==> src/rtl/mem_port_arbiter.sv <==
// Two-requester memory port arbiter: the CPU port and a DMA master share one
// single-ported memory. Transfers are serialised, contention is resolved
// round-robin, and a watchdog aborts transfers the memory never acknowledges.
//
// state | meaning
// IDLE  | no transfer; pick a requester, latch its request
// XFER  | memory strobe held, waiting for mem_ready or watchdog expiry
// DONE  | one-cycle ready pulse (and data/abort status) to the owner
module mem_port_arbiter #(
  parameter int AW      = 16,
  parameter int DW      = 16,
  parameter int TIMEOUT = 15
) (
  input  logic          clk,
  input  logic          ExternalReset_n,
  input  logic          cpu_ReadMem,
  input  logic          cpu_WriteMem,
  input  logic [AW-1:0] cpu_Addressbus,
  input  logic [DW-1:0] cpu_wdata,
  output logic [DW-1:0] cpu_Databus,
  output logic          cpu_MemDataready,
  input  logic          dma_rd,
  input  logic          dma_wr,
  input  logic [AW-1:0] dma_addr,
  input  logic [DW-1:0] dma_wdata,
  output logic [DW-1:0] dma_rdata,
  output logic          dma_ready,
  output logic          mem_read,
  output logic          mem_write,
  output logic [AW-1:0] mem_addr,
  output logic [DW-1:0] mem_wdata,
  input  logic [DW-1:0] mem_rdata,
  input  logic          mem_ready,
  output logic          cpu_gnt,
  output logic          dma_gnt,
  output logic          timeout_err
);

  // A disabled watchdog still needs a one-bit counter to keep the code legal.
  localparam int WW = (TIMEOUT > 0) ? $clog2(TIMEOUT + 1) : 1;

  typedef enum logic [1:0] {IDLE, XFER, DONE} state_t;

  state_t        state;
  logic          last_dma;
  logic          own_dma;
  logic [WW-1:0] wd_cnt;

  logic          cpu_act;
  logic          dma_act;
  logic          pick_dma;
  logic [AW-1:0] sel_addr;
  logic [DW-1:0] sel_wdata;
  logic          sel_wr;
  logic [WW-1:0] wd_next;
  logic          wd_hit;
  logic [DW-1:0] ret_data;

  // Round-robin choice, selected request fields and watchdog compare.
  always_comb begin
    cpu_act   = cpu_ReadMem | cpu_WriteMem;
    dma_act   = dma_rd | dma_wr;
    // DMA wins when it is alone, or when both ask and the CPU went last.
    pick_dma  = dma_act && (!cpu_act || !last_dma);
    sel_addr  = pick_dma ? dma_addr  : cpu_Addressbus;
    sel_wdata = pick_dma ? dma_wdata : cpu_wdata;
    // Write takes priority when a requester raises rd and wr together.
    sel_wr    = pick_dma ? dma_wr    : cpu_WriteMem;
    wd_next   = (wd_cnt == '1) ? wd_cnt : wd_cnt + WW'(1);
    wd_hit    = (TIMEOUT != 0) && (wd_next == WW'(TIMEOUT));
    ret_data  = mem_ready ? mem_rdata : '1;
  end

  // Arbitration FSM; every output is a register updated here.
  always_ff @(posedge clk or negedge ExternalReset_n) begin
    if (!ExternalReset_n) begin
      state            <= IDLE;
      last_dma         <= 1'b1;
      own_dma          <= 1'b0;
      wd_cnt           <= '0;
      cpu_Databus      <= '0;
      cpu_MemDataready <= 1'b0;
      dma_rdata        <= '0;
      dma_ready        <= 1'b0;
      mem_read         <= 1'b0;
      mem_write        <= 1'b0;
      mem_addr         <= '0;
      mem_wdata        <= '0;
      cpu_gnt          <= 1'b0;
      dma_gnt          <= 1'b0;
      timeout_err      <= 1'b0;
    end else begin
      case (state)
        IDLE: begin
          if (cpu_act || dma_act) begin
            own_dma   <= pick_dma;
            last_dma  <= pick_dma;
            mem_addr  <= sel_addr;
            mem_wdata <= sel_wdata;
            mem_write <= sel_wr;
            mem_read  <= !sel_wr;
            cpu_gnt   <= !pick_dma;
            dma_gnt   <= pick_dma;
            wd_cnt    <= '0;
            state     <= XFER;
          end
        end
        XFER: begin
          // An acknowledge in the same cycle as expiry still counts as success.
          if (mem_ready || wd_hit) begin
            mem_read    <= 1'b0;
            mem_write   <= 1'b0;
            timeout_err <= !mem_ready;
            if (own_dma) dma_ready        <= 1'b1;
            else         cpu_MemDataready <= 1'b1;
            // mem_write still holds the direction of this transfer.
            if (!mem_write) begin
              if (own_dma) dma_rdata   <= ret_data;
              else         cpu_Databus <= ret_data;
            end
            state <= DONE;
          end else begin
            wd_cnt <= wd_next;
          end
        end
        DONE: begin
          cpu_MemDataready <= 1'b0;
          dma_ready        <= 1'b0;
          timeout_err      <= 1'b0;
          cpu_gnt          <= 1'b0;
          dma_gnt          <= 1'b0;
          wd_cnt           <= '0;
          state            <= IDLE;
        end
        default: state <= IDLE;
      endcase
    end
  end

endmodule

==> config.mk <==
export PLATFORM = asap7
export DESIGN_NAME = mem_port_arbiter
export DESIGN_NICKNAME = d
export VERILOG_FILES = /design/src/rtl/mem_port_arbiter.sv
export SDC_FILE = /design/constraint.sdc
export NUM_CORES = 1
export LEC_CHECK = 0
export ABC_AREA = 1
export BUFFER_PORTS_ARGS = -buffer_cell BUFx4_ASAP7_75t_R
export CAP_MARGIN = 15
export CORE_MARGIN = 1.2
export CORE_UTILIZATION = 45
export CORNER = TC
export DETAILED_ROUTE_END_ITERATION = 10
export PLACE_DENSITY = 0.78
export SYNTH_ARGS = -nofsm -noshare
export SYNTH_HDL_FRONTEND = slang
export SYNTH_SLANG_ARGS = --single-unit
==> constraint.sdc <==
# times in ps, capacitances in fF
create_clock -name clk -period 247 [get_ports clk]
set_input_delay 37.05 -clock clk [delete_from_list [all_inputs] [get_ports clk]]
set_output_delay 37.05 -clock clk [all_outputs]
set_load 0.5 [all_outputs]
==> reports/summary.json, run 1 <==
{
  "run_status": {
    "outcome": "finished clean"
  },
  "global_route": {
    "grt_pass1_wl_um": 2630,
    "grt_pass1_vias": 5208,
    "grtUsageTotal": 0.0899,
    "gr-total-overflow": 0,
    "grt_max_degree": 43
  },
  "cells_and_area": {
    "diodes": 0,
    "stdcell_count": 904,
    "fin_nets": 894,
    "final_design_area_no_fill_um2": 100,
    "layout_common_cells": "167 x BUFx4_ASAP7_75t_R, 95 x INVx1_ASAP7_75t_R, 88 x NAND2x1_ASAP7_75t_R",
    "drive_gt1_frac": 0.335,
    "seqCellArea_um2": 29.9,
    "area_growth_pct": 40.3,
    "most_common_cell_after_layout_fill_and_taps_aside": "BUFx4_ASAP7_75t_R",
    "nFillCells": 768,
    "multi_input_gate_area_in_the_final_layout_um2": 34.3
  },
  "critical_path": {
    "critical_path.endpoint_type": "register",
    "highest_fanout_seen_on_the_critical_path": 14,
    "critical_path_arrival_ps": 288,
    "slowest_stage": "DFFASRHQNx1_ASAP7_75t_R",
    "worst_path_dominant_cell_family": "flip-flops",
    "path_buf_inv": 1,
    "cp_data_required_time_ps": 295,
    "cp_dominant_cell_by_count": "AOI21x1_ASAP7_75t_R",
    "setup_crit_start_kind": "register",
    "series_of_cell_instances_along_the_critical_path": "NAND2x2 > AOI21x1 > BUFx5 > NOR2x1 > AOI21x1 > NAND2x1",
    "worstSetupPathType": "reg2reg",
    "slowest_delay_ps": 81
  },
  "floorplan": {
    "fp-row-count": 46,
    "starting_density_of_the_core": 0.460,
    "floorplan.core_area_um2": 156,
    "die_area_um2": 226,
    "ios": 158,
    "die-width_um": 15.0,
    "die_height_um": 15.0
  },
  "timing": {
    "period_utilisation_layout": 0.973,
    "tightestPinTransition_ps": 115,
    "max_slew_margin": 0.640,
    "finalSetupViolations": 0,
    "rsz0062_at_grt": "yes",
    "drv_slew": 0,
    "max_freq_ghz": 4.16,
    "finalWorstPathRequiredPeriod_ps": 240,
    "final_hold_viol_count": 0,
    "clock_skew_after_layout_ps": 4.47
  },
  "route": {
    "viasPerCell": 6.06,
    "drt_pass1_iterations": 4,
    "drc": 0,
    "drt-wirelength-per-cell_um": 1.86,
    "dr_total_vias": 5482,
    "postRouteWirelength_um": 1680,
    "drtIter0Drc": 117,
    "ant_nets": 0
  },
  "synth": {
    "async_flop_share": 1.00,
    "synthesis.area_um2": 71.6,
    "synthesis.yosys.warnings": 1,
    "synth.avg_cell_area_um2": 0.140,
    "ys_seq_elements": 79,
    "dominantRegCellSynth": "DFFASRHQNx1_ASAP7_75t_R",
    "synth_cell_type_count": 24,
    "postSynthCellCount": 510,
    "ys_seq_area_frac": 0.418
  },
  "clock_network": {
    "tritoncts.num_buffers": 9,
    "cts_max_path_buffers": 2,
    "worstSkewPairLatency_ps": 65,
    "cts.clk_slew.worst_paths_ps": 27,
    "tritoncts": "done",
    "clock_sink_count": 79,
    "clk_root_buffer_cell": "BUFx4_ASAP7_75t_R",
    "cts_htree_levels": 3
  },
  "power_and_ir_drop": {
    "netSwitchingFraction": 0.416,
    "power_per_cell_area_nw_per_um2": 24500,
    "p_leak_nw": 70.1,
    "power.sequential.fraction": 0.300,
    "power.ir.vdd_worst_mv": 6.40,
    "p_switching_w": 0.00103,
    "clock_power_share": 0.106,
    "cell_internal_pwr_w": 0.00144,
    "comb_power_frac": 0.593
  },
  "place": {
    "gp_congestion": 0.556,
    "buffer_ports.inserted": 157,
    "place_inst": 836,
    "postPlaceCellArea_um2": 94.3,
    "detailedPlacementHpwl_um": 1270
  },
  "hold_path": {
    "min-delay-path-class": "in2reg"
  },
  "run": {
    "timing.max_cap.violations": 0
  }
}
[power groups by stage]
| stage | logic (W) | clock network (W) | registers, W |
|---|---|---|---|
| after global placement | 0.00138 | 0 | 0.000751 |
| after floorplan | 0.000947 | 0 | 0.000744 |
| after global routing | 0.00154 | 0.000277 | 0.000752 |
| after CTS | 0.00142 | 0.000265 | 0.000742 |
| after detailed placement | 0.00140 | 0 | 0.000755 |
| final | 0.00146 | 0.000262 | 0.000741 |
[layout make-up]
cell class,count,area share
multi-input cells,301,0.342
well taps,92,0.0267
clock buffers,13,0.0160
flip-flops and latches,79,0.298
repair buffers,236,0.235
clock inverters,3,0.00261
tie cells,79,0.0344
inverters,101,0.0459
[Yosys cell counts (2+ instances only)]
cell type                count  area [um^2]
NOR2x1_ASAP7_75t_R          42         3.67
AOI21x1_ASAP7_75t_R         39         4.55
OAI22x1_ASAP7_75t_R          2        0.292
BUFx6f_ASAP7_75t_R           4        0.583
BUFx3_ASAP7_75t_R           14         1.22
NAND2x1_ASAP7_75t_R         89         7.79
DFFASRHQNx1_ASAP7_75t_R     79         29.9
XOR2x2_ASAP7_75t_R           2        0.321
NAND3x1_ASAP7_75t_R         65         10.4
INVx1_ASAP7_75t_R           95         4.16
AND2x2_ASAP7_75t_R           5        0.437
BUFx12f_ASAP7_75t_R          2        0.525
OAI21x1_ASAP7_75t_R         48         5.60
AO21x1_ASAP7_75t_R           3        0.262
BUFx2_ASAP7_75t_R            8        0.583
NOR2x2_ASAP7_75t_R           2        0.292
INVx2_ASAP7_75t_R            4        0.233
[sequential cells by signal, summed over array words and instances (netlist names)]
register / flops
last_dma: 1
dma_ready: 1
mem_write: 1
mem_wdata: 16
wd_cnt: 4
mem_addr: 16
own_dma: 1
dma_gnt: 1
cpu_gnt: 1
cpu_MemDataready: 1
state: 2
mem_read: 1
dma_rdata: 16
cpu_Databus: 16
timeout_err: 1
[cell families (layout without fill, tap and decap cells)]
kind of cell	after synthesis	count (layout)	synth area share
other cells	1	79	0.000611
simple gates	206	206	0.321
xor+xnor	2	2	0.00448
buf+inv	129	353	0.105
flops	79	79	0.418
compound gates	93	93	0.151
[tightest hold or removal path, cell delays in order]
cell	delay, ps
BUFx4_ASAP7_75t_R	23
NAND3x1_ASAP7_75t_R	17
NAND2x1_ASAP7_75t_R	10
[per-stage QoR]
stage	TNS [ps]	total power (W)	worst slack (ps)	utilization	hold WS, ps
global route	-45.6	0.00257	-5.60	0.646	0.223
detailed placement	-77.4	0.00216	-6.15	0.606	56.9
finish	0	0.00247	6.73	0.646	3.61
CTS	0	0.00243	6.24	0.634	0.304
global placement	0	0.00213	0.717	0.606	56.2
floorplan	-257	0.00169	-10.4	-	10.4
[timing repair]
item	in CTS	in global routing
endpoints found under the setup margin	37	30
resized for setup	0	5
setup buffers	1	3
hold buffers	33	12
cloned	0	3
hold endpoints to repair	71	17
pin swaps	0	2
[path summary, 6_finish.rpt]
kind / to / slack, ps / cells past startpoint / from
max in group asynchronous: dma_rdata[4] / 146 / 4 / ExternalReset_n
worst max-delay path: mem_addr[4] / 7 / 6 / state[1]
min in group asynchronous: mem_wdata[8] / 17 / 3 / ExternalReset_n
worst max register to register: mem_addr[4] / 7 / 6 / state[1]
worst min-delay path: mem_addr[2] / 4 / 3 / cpu_Addressbus[2]
worst min register to register: cpu_gnt / 56 / 1 / cpu_gnt
[routing by layer]
layer  global-route usage  vias to the layer above  wire length, um
M1                      -                     2079                -
M2                  0.213                     2944              624
M3                  0.171                      398              784
M4                 0.0284                       61              211
M5                 0.0287                        0               57
M6                      0                        0                0
M7                      0                        -                0
Power figures use the tool's default switching activity.
==> run 2, diff against run 1 <==
--- a/config.mk
+++ b/config.mk
@@ -9,10 +9,11 @@
 export BUFFER_PORTS_ARGS = -buffer_cell BUFx4_ASAP7_75t_R
 export CAP_MARGIN = 15
 export CORE_MARGIN = 1.2
-export CORE_UTILIZATION = 45
+export CORE_UTILIZATION = 37
 export CORNER = TC
 export DETAILED_ROUTE_END_ITERATION = 10
-export PLACE_DENSITY = 0.78
+export GPL_TIMING_DRIVEN = 0
+export PLACE_DENSITY = 0.67
 export SYNTH_ARGS = -nofsm -noshare
 export SYNTH_HDL_FRONTEND = slang
 export SYNTH_SLANG_ARGS = --single-unit
==> reports/summary.json, run 2 (same netlist as run 1, synthesis figures left out) <==
{
  "run_status": {
    "outcome": "finished clean"
  },
  "critical_path": {
    "worstRegToRegCells": 7,
    "critical_path.endpoint_type": "register",
    "highest_fanout_seen_on_the_critical_path": 10,
    "critical_path_arrival_ps": 287,
    "cp_data_required_time_ps": 295,
    "setup_crit_start_kind": "register",
    "worst-path-stages": 7,
    "slowest_stage": "DFFASRHQNx1_ASAP7_75t_R",
    "cp_dominant_cell_by_count": "NAND2x1_ASAP7_75t_R",
    "path_buf_inv": 3,
    "worst_path_dominant_cell_family": "simple AND/OR/NAND/NOR gates",
    "worstSetupPathType": "reg2reg",
    "series_of_cell_instances_along_the_critical_path": "BUFx3 > INVx2 > NAND2x1 > NOR2x2 > BUFx6f > NAND3x1 > NAND2x1",
    "slowest_delay_ps": 70
  },
  "clock_network": {
    "tritoncts": "done",
    "clk_root_buffer_cell": "BUFx4_ASAP7_75t_R",
    "cts_htree_levels": 3,
    "clock_sink_count": 79,
    "cts.clk_slew.worst_paths_ps": 26,
    "worstSkewPairLatency_ps": 64,
    "cts_max_path_buffers": 2,
    "tritoncts.num_buffers": 9
  },
  "timing": {
    "rsz0062_at_grt": "yes",
    "tightestPinTransition_ps": 224,
    "clock_skew_after_layout_ps": 4.34,
    "finalSetupViolations": 0,
    "drv_slew": 0,
    "max_slew_margin": 0.300,
    "finalWorstPathRequiredPeriod_ps": 239,
    "fin_ws_ps": 8.25,
    "period_utilisation_layout": 0.967,
    "final_hold_viol_count": 0,
    "max_freq_ghz": 4.19
  },
  "route": {
    "drtIter0Drc": 54,
    "postRouteWirelength_um": 1730,
    "drc": 0,
    "ant_nets": 0,
    "drt_pass1_iterations": 2,
    "dr_total_vias": 5449,
    "drt-wirelength-per-cell_um": 1.86,
    "viasPerCell": 5.87
  },
  "global_route": {
    "gr-total-overflow": 0,
    "grt_pass1_vias": 5193,
    "grt_pass1_wl_um": 2680,
    "grt_max_degree": 80,
    "grtUsageTotal": 0.0790
  },
  "floorplan": {
    "starting_density_of_the_core": 0.384,
    "die_area_um2": 266,
    "floorplan.core_area_um2": 187,
    "ios": 158,
    "fp-row-count": 50,
    "die-width_um": 16.3,
    "die_height_um": 16.3
  },
  "hold_path": {
    "min-delay-path-class": "in2reg",
    "hold_path_depth": 3
  },
  "place": {
    "buffer_ports.inserted": 156,
    "gp_congestion": 0.545,
    "detailedPlace.worstSlack_ps": -35.3,
    "place_inst": 844,
    "detailedPlacementHpwl_um": 1310
  },
  "power_and_ir_drop": {
    "power.ir.vdd_worst_mv": 6.32,
    "power.sequential.fraction": 0.291,
    "p_switching_w": 0.00105,
    "power_per_cell_area_nw_per_um2": 24700,
    "netSwitchingFraction": 0.415,
    "comb_power_frac": 0.605,
    "clock_power_share": 0.104,
    "p_leak_nw": 72.8,
    "cell_internal_pwr_w": 0.00148
  },
  "run": {
    "timing.max_cap.violations": 0
  },
  "cells_and_area": {
    "diodes": 0,
    "area_growth_pct": 42.9,
    "layout_common_cells": "165 x BUFx4_ASAP7_75t_R, 93 x INVx1_ASAP7_75t_R, 87 x NAND2x1_ASAP7_75t_R",
    "fin_nets": 910,
    "most_common_cell_after_layout_fill_and_taps_aside": "BUFx4_ASAP7_75t_R",
    "drive_gt1_frac": 0.351,
    "stdcell_count": 928,
    "nFillCells": 953
  }
}
run 2: cell type report:
| class | count | area, um^2 | area share |
|---|---|---|---|
| inverters | 101 | 4.69 | 0.0459 |
| clock buffers | 13 | 1.57 | 0.0154 |
| well taps | 100 | 2.92 | 0.0285 |
| tie cells | 79 | 3.46 | 0.0338 |
| plain buffers | 27 | 3.73 | 0.0365 |
| repair buffers | 225 | 21.3 | 0.208 |
| multi-input cells | 301 | 34.4 | 0.336 |
| flip-flops and latches | 79 | 29.9 | 0.293 |
| clock inverters | 3 | 0.277 | 0.00271 |
run 2: power by group through the flow:
stage	Combinational [W]	Sequential, W	Clock, W
6_report	0.00153	0.000735	0.000263
5_1_grt	0.00161	0.000747	0.000280
4_1_cts	0.00145	0.000736	0.000267
3_5_place_dp	0.00140	0.000757	0
3_3_place_gp	0.00139	0.000752	0
2_1_floorplan	0.000947	0.000744	0
run 2: final timing paths:
check	slack, ps	start	to
setup reg to reg	8	state[0]	cpu_Databus[8]
hold reg to reg	56	dma_gnt	dma_gnt
setup / recovery	8	state[0]	cpu_Databus[8]
hold / removal	3	cpu_wdata[14]	mem_wdata[14]
max in group asynchronous	143	ExternalReset_n	last_dma
min in group asynchronous	3	ExternalReset_n	mem_wdata[10]
run 2: worst min-delay path, stage by stage:
cell and delay [ps]:
BUFx4_ASAP7_75t_R 22, NAND3x1_ASAP7_75t_R 16, NAND2x1_ASAP7_75t_R 10
run 2: stage by stage:
step / util / setup TNS (ps) / power (W) / hold slack [ps] / cell area [um^2]
floorplan: - / -257 / 0.00169 / 10.4 / 75.4
global placement: 0.505 / -1197 / 0.00214 / 57.0 / 94.2
detailed placement: 0.505 / -1501 / 0.00216 / 57.6 / 94.2
CTS: 0.533 / -75.5 / 0.00246 / 0.885 / 99.5
global route: 0.549 / -0.0389 / 0.00264 / 0.181 / 102
finish: 0.549 / 0 / 0.00252 / 3.27 / 102
run 2: metal layers:
layer,global-route usage,part of all wire,vias to the layer above,wire [um]
M2,0.189,0.41,2960,705
M1,-,-,2111,-
M4,0.0256,0.10,65,180
M3,0.148,0.45,313,777
M7,0,0,-,0
M6,0,0,0,0
M5,0.0249,0.037,0,64
run 2: what timing repair did:
item	CTS	global route
pin swaps	2	3
hold buffers	32	15
setup buffers	10	12
setup endpoints to repair	74	61
gates cloned	0	0
hold endpoints to repair	32	15
resized for setup	7	24
==> run 3, diff against run 2 <==
--- a/config.mk
+++ b/config.mk
@@ -8,11 +8,13 @@
 export ABC_AREA = 1
 export BUFFER_PORTS_ARGS = -buffer_cell BUFx4_ASAP7_75t_R
 export CAP_MARGIN = 15
+export CORE_ASPECT_RATIO = 1.1
 export CORE_MARGIN = 1.2
 export CORE_UTILIZATION = 37
 export CORNER = TC
 export DETAILED_ROUTE_END_ITERATION = 10
 export GPL_TIMING_DRIVEN = 0
+export HOLD_SLACK_MARGIN = 10.0
 export PLACE_DENSITY = 0.67
 export SYNTH_ARGS = -nofsm -noshare
 export SYNTH_HDL_FRONTEND = slang
==> reports/summary.json, run 3 (same netlist as run 1, synthesis figures left out) <==
{
  "run_status": {
    "outcome": "finished clean"
  },
  "cells_and_area": {
    "stdcell_count": 974,
    "area_growth_pct": 46.8,
    "fin_nets": 950,
    "most_common_cell_after_layout_fill_and_taps_aside": "BUFx4_ASAP7_75t_R",
    "final_design_area_no_fill_um2": 105,
    "diodes": 0,
    "drive_gt1_frac": 0.380,
    "layout_common_cells": "165 x BUFx4_ASAP7_75t_R, 94 x INVx1_ASAP7_75t_R, 88 x BUFx2_ASAP7_75t_R",
    "post-route-util": 0.558
  },
  "floorplan": {
    "fp-row-count": 53,
    "starting_density_of_the_core": 0.380,
    "floorplan.core_area_um2": 189,
    "ios": 158,
    "die_area_um2": 266,
    "die_height_um": 17.0,
    "die-width_um": 15.7
  },
  "critical_path": {
    "cp-startpoint": "state[0]",
    "worstRegToRegCells": 8,
    "critical_path_arrival_ps": 284,
    "worstReg2RegStart": "state[0]",
    "reg2reg_setup_slack_ps": 9,
    "path_buf_inv": 3,
    "slowest_stage": "DFFASRHQNx1_ASAP7_75t_R",
    "series_of_cell_instances_along_the_critical_path": "BUFx6f > NAND2x2 > AOI21x1 > BUFx3 > BUFx6f > NOR2x1 > AOI21x1 > NAND2x1",
    "critical_path.endpoint_type": "register",
    "cp_data_required_time_ps": 293,
    "worstSetupPathType": "reg2reg",
    "regToRegEndpoint": "mem_wdata[6]",
    "crit_end": "mem_wdata[6]",
    "worst-path-stages": 8,
    "slowest_delay_ps": 68,
    "setup_crit_start_kind": "register",
    "highest_fanout_seen_on_the_critical_path": 10,
    "worst_path_dominant_cell_family": "buffers and inverters"
  },
  "global_route": {
    "grt_max_degree": 80,
    "grtUsageTotal": 0.0789,
    "grt_pass1_wl_um": 2690,
    "grt_pass1_vias": 5429,
    "gr-total-overflow": 0
  },
  "place": {
    "gp_congestion": 0.543,
    "postPlaceCellArea_um2": 94.4,
    "buffer_ports.inserted": 156,
    "detailedPlace.worstSlack_ps": -33.6,
    "detailedPlacementHpwl_um": 1290,
    "place_inst": 850
  },
  "route": {
    "drc": 0,
    "drt-wirelength-per-cell_um": 1.76,
    "drtIter0Drc": 74,
    "postRouteWirelength_um": 1710,
    "dr_total_vias": 5597,
    "ant_nets": 0,
    "drt_pass1_iterations": 3,
    "viasPerCell": 5.75
  },
  "timing": {
    "max_slew_margin": 0.321,
    "final_hold_viol_count": 0,
    "finalSetupViolations": 0,
    "rsz0062_at_grt": "no",
    "clock_skew_after_layout_ps": 3.90,
    "fin_ws_ps": 9.41,
    "finalWorstPathRequiredPeriod_ps": 238,
    "drv_slew": 0,
    "max_freq_ghz": 4.21,
    "tightestPinTransition_ps": 217,
    "period_utilisation_layout": 0.962,
    "fin_setup_tns_ps": 0
  },
  "hold_path": {
    "hold_path_startpoint": "dma_wdata[8]",
    "min-delay-path-class": "in2reg"
  },
  "run": {
    "timing.max_cap.violations": 0
  },
  "clock_network": {
    "tritoncts": "done",
    "clk_root_buffer_cell": "BUFx4_ASAP7_75t_R",
    "cts.clk_slew.worst_paths_ps": 24,
    "clock_sink_count": 79,
    "cts_max_path_buffers": 2,
    "cts_htree_levels": 3,
    "worstSkewPairLatency_ps": 65,
    "tritoncts.num_buffers": 9
  },
  "power_and_ir_drop": {
    "p_leak_nw": 75.2,
    "power.ir.vdd_worst_mv": 5.73,
    "power_per_cell_area_nw_per_um2": 23800
  }
}
[run 3: power breakdown]
group / switching [W] / internal [W] / leakage (nW)
sequential: 0.0000992 / 0.000638 / 13.5
combinational: 0.000802 / 0.000704 / 59.3
clock: 0.000137 / 0.000126 / 2.37
[run 3: metal layers]
metal	vias to the layer above	part of all wire	GRT usage	routed length [um]
M1	2191	-	-	-
M2	3016	0.40	0.184	680
M3	324	0.47	0.152	805
M4	66	0.096	0.0253	164
M5	0	0.035	0.0255	60
M6	0	0	0	0
M7	-	0	0	0
[run 3: what timing repair did]
action	4_1_cts	5_1_grt
hold buffers	68	17
resized for setup	4	18
setup endpoints to repair	74	58
hold endpoints to repair	37	17
pin swaps	2	4
setup buffers	12	11
[run 3: worst min-delay path by stage]
stage	cells past startpoint	to	slack, ps
floorplan	0	last_dma	10
global placement	1	dma_gnt	57
detailed placement	1	dma_gnt	57
CTS	4	mem_addr[5]	10
global route	4	mem_wdata[4]	10
finish	4	mem_wdata[8]	14
[run 3: worst reg2reg max path: stages (launching register included)]
cell and delay (ps):
DFFASRHQNx1_ASAP7_75t_R 68, BUFx6f_ASAP7_75t_R 26, NAND2x2_ASAP7_75t_R 14, AOI21x1_ASAP7_75t_R 12
BUFx3_ASAP7_75t_R 28, BUFx6f_ASAP7_75t_R 28, NOR2x1_ASAP7_75t_R 21, AOI21x1_ASAP7_75t_R 13
NAND2x1_ASAP7_75t_R 12
[run 3: stage by stage]
step / hold slack [ps] / power [W]
4_1_cts: 10.1 / 0.00247
2_1_floorplan: 10.4 / 0.00169
3_5_place_dp: 57.4 / 0.00215
5_1_grt: 9.89 / 0.00262
3_3_place_gp: 57.0 / 0.00214
6_report: 13.6 / 0.00251
[run 3: cell type report]
type / count / area, um^2
fillers: 948 / 83.4
multi-input cells: 301 / 34.4
flip-flops and latches: 79 / 29.9
repair buffers: 264 / 24.3
inverters: 101 / 4.68
tie cells: 79 / 3.46
plain buffers: 28 / 3.38
well taps: 106 / 3.09
clock buffers: 13 / 1.60
clock inverters: 3 / 0.262
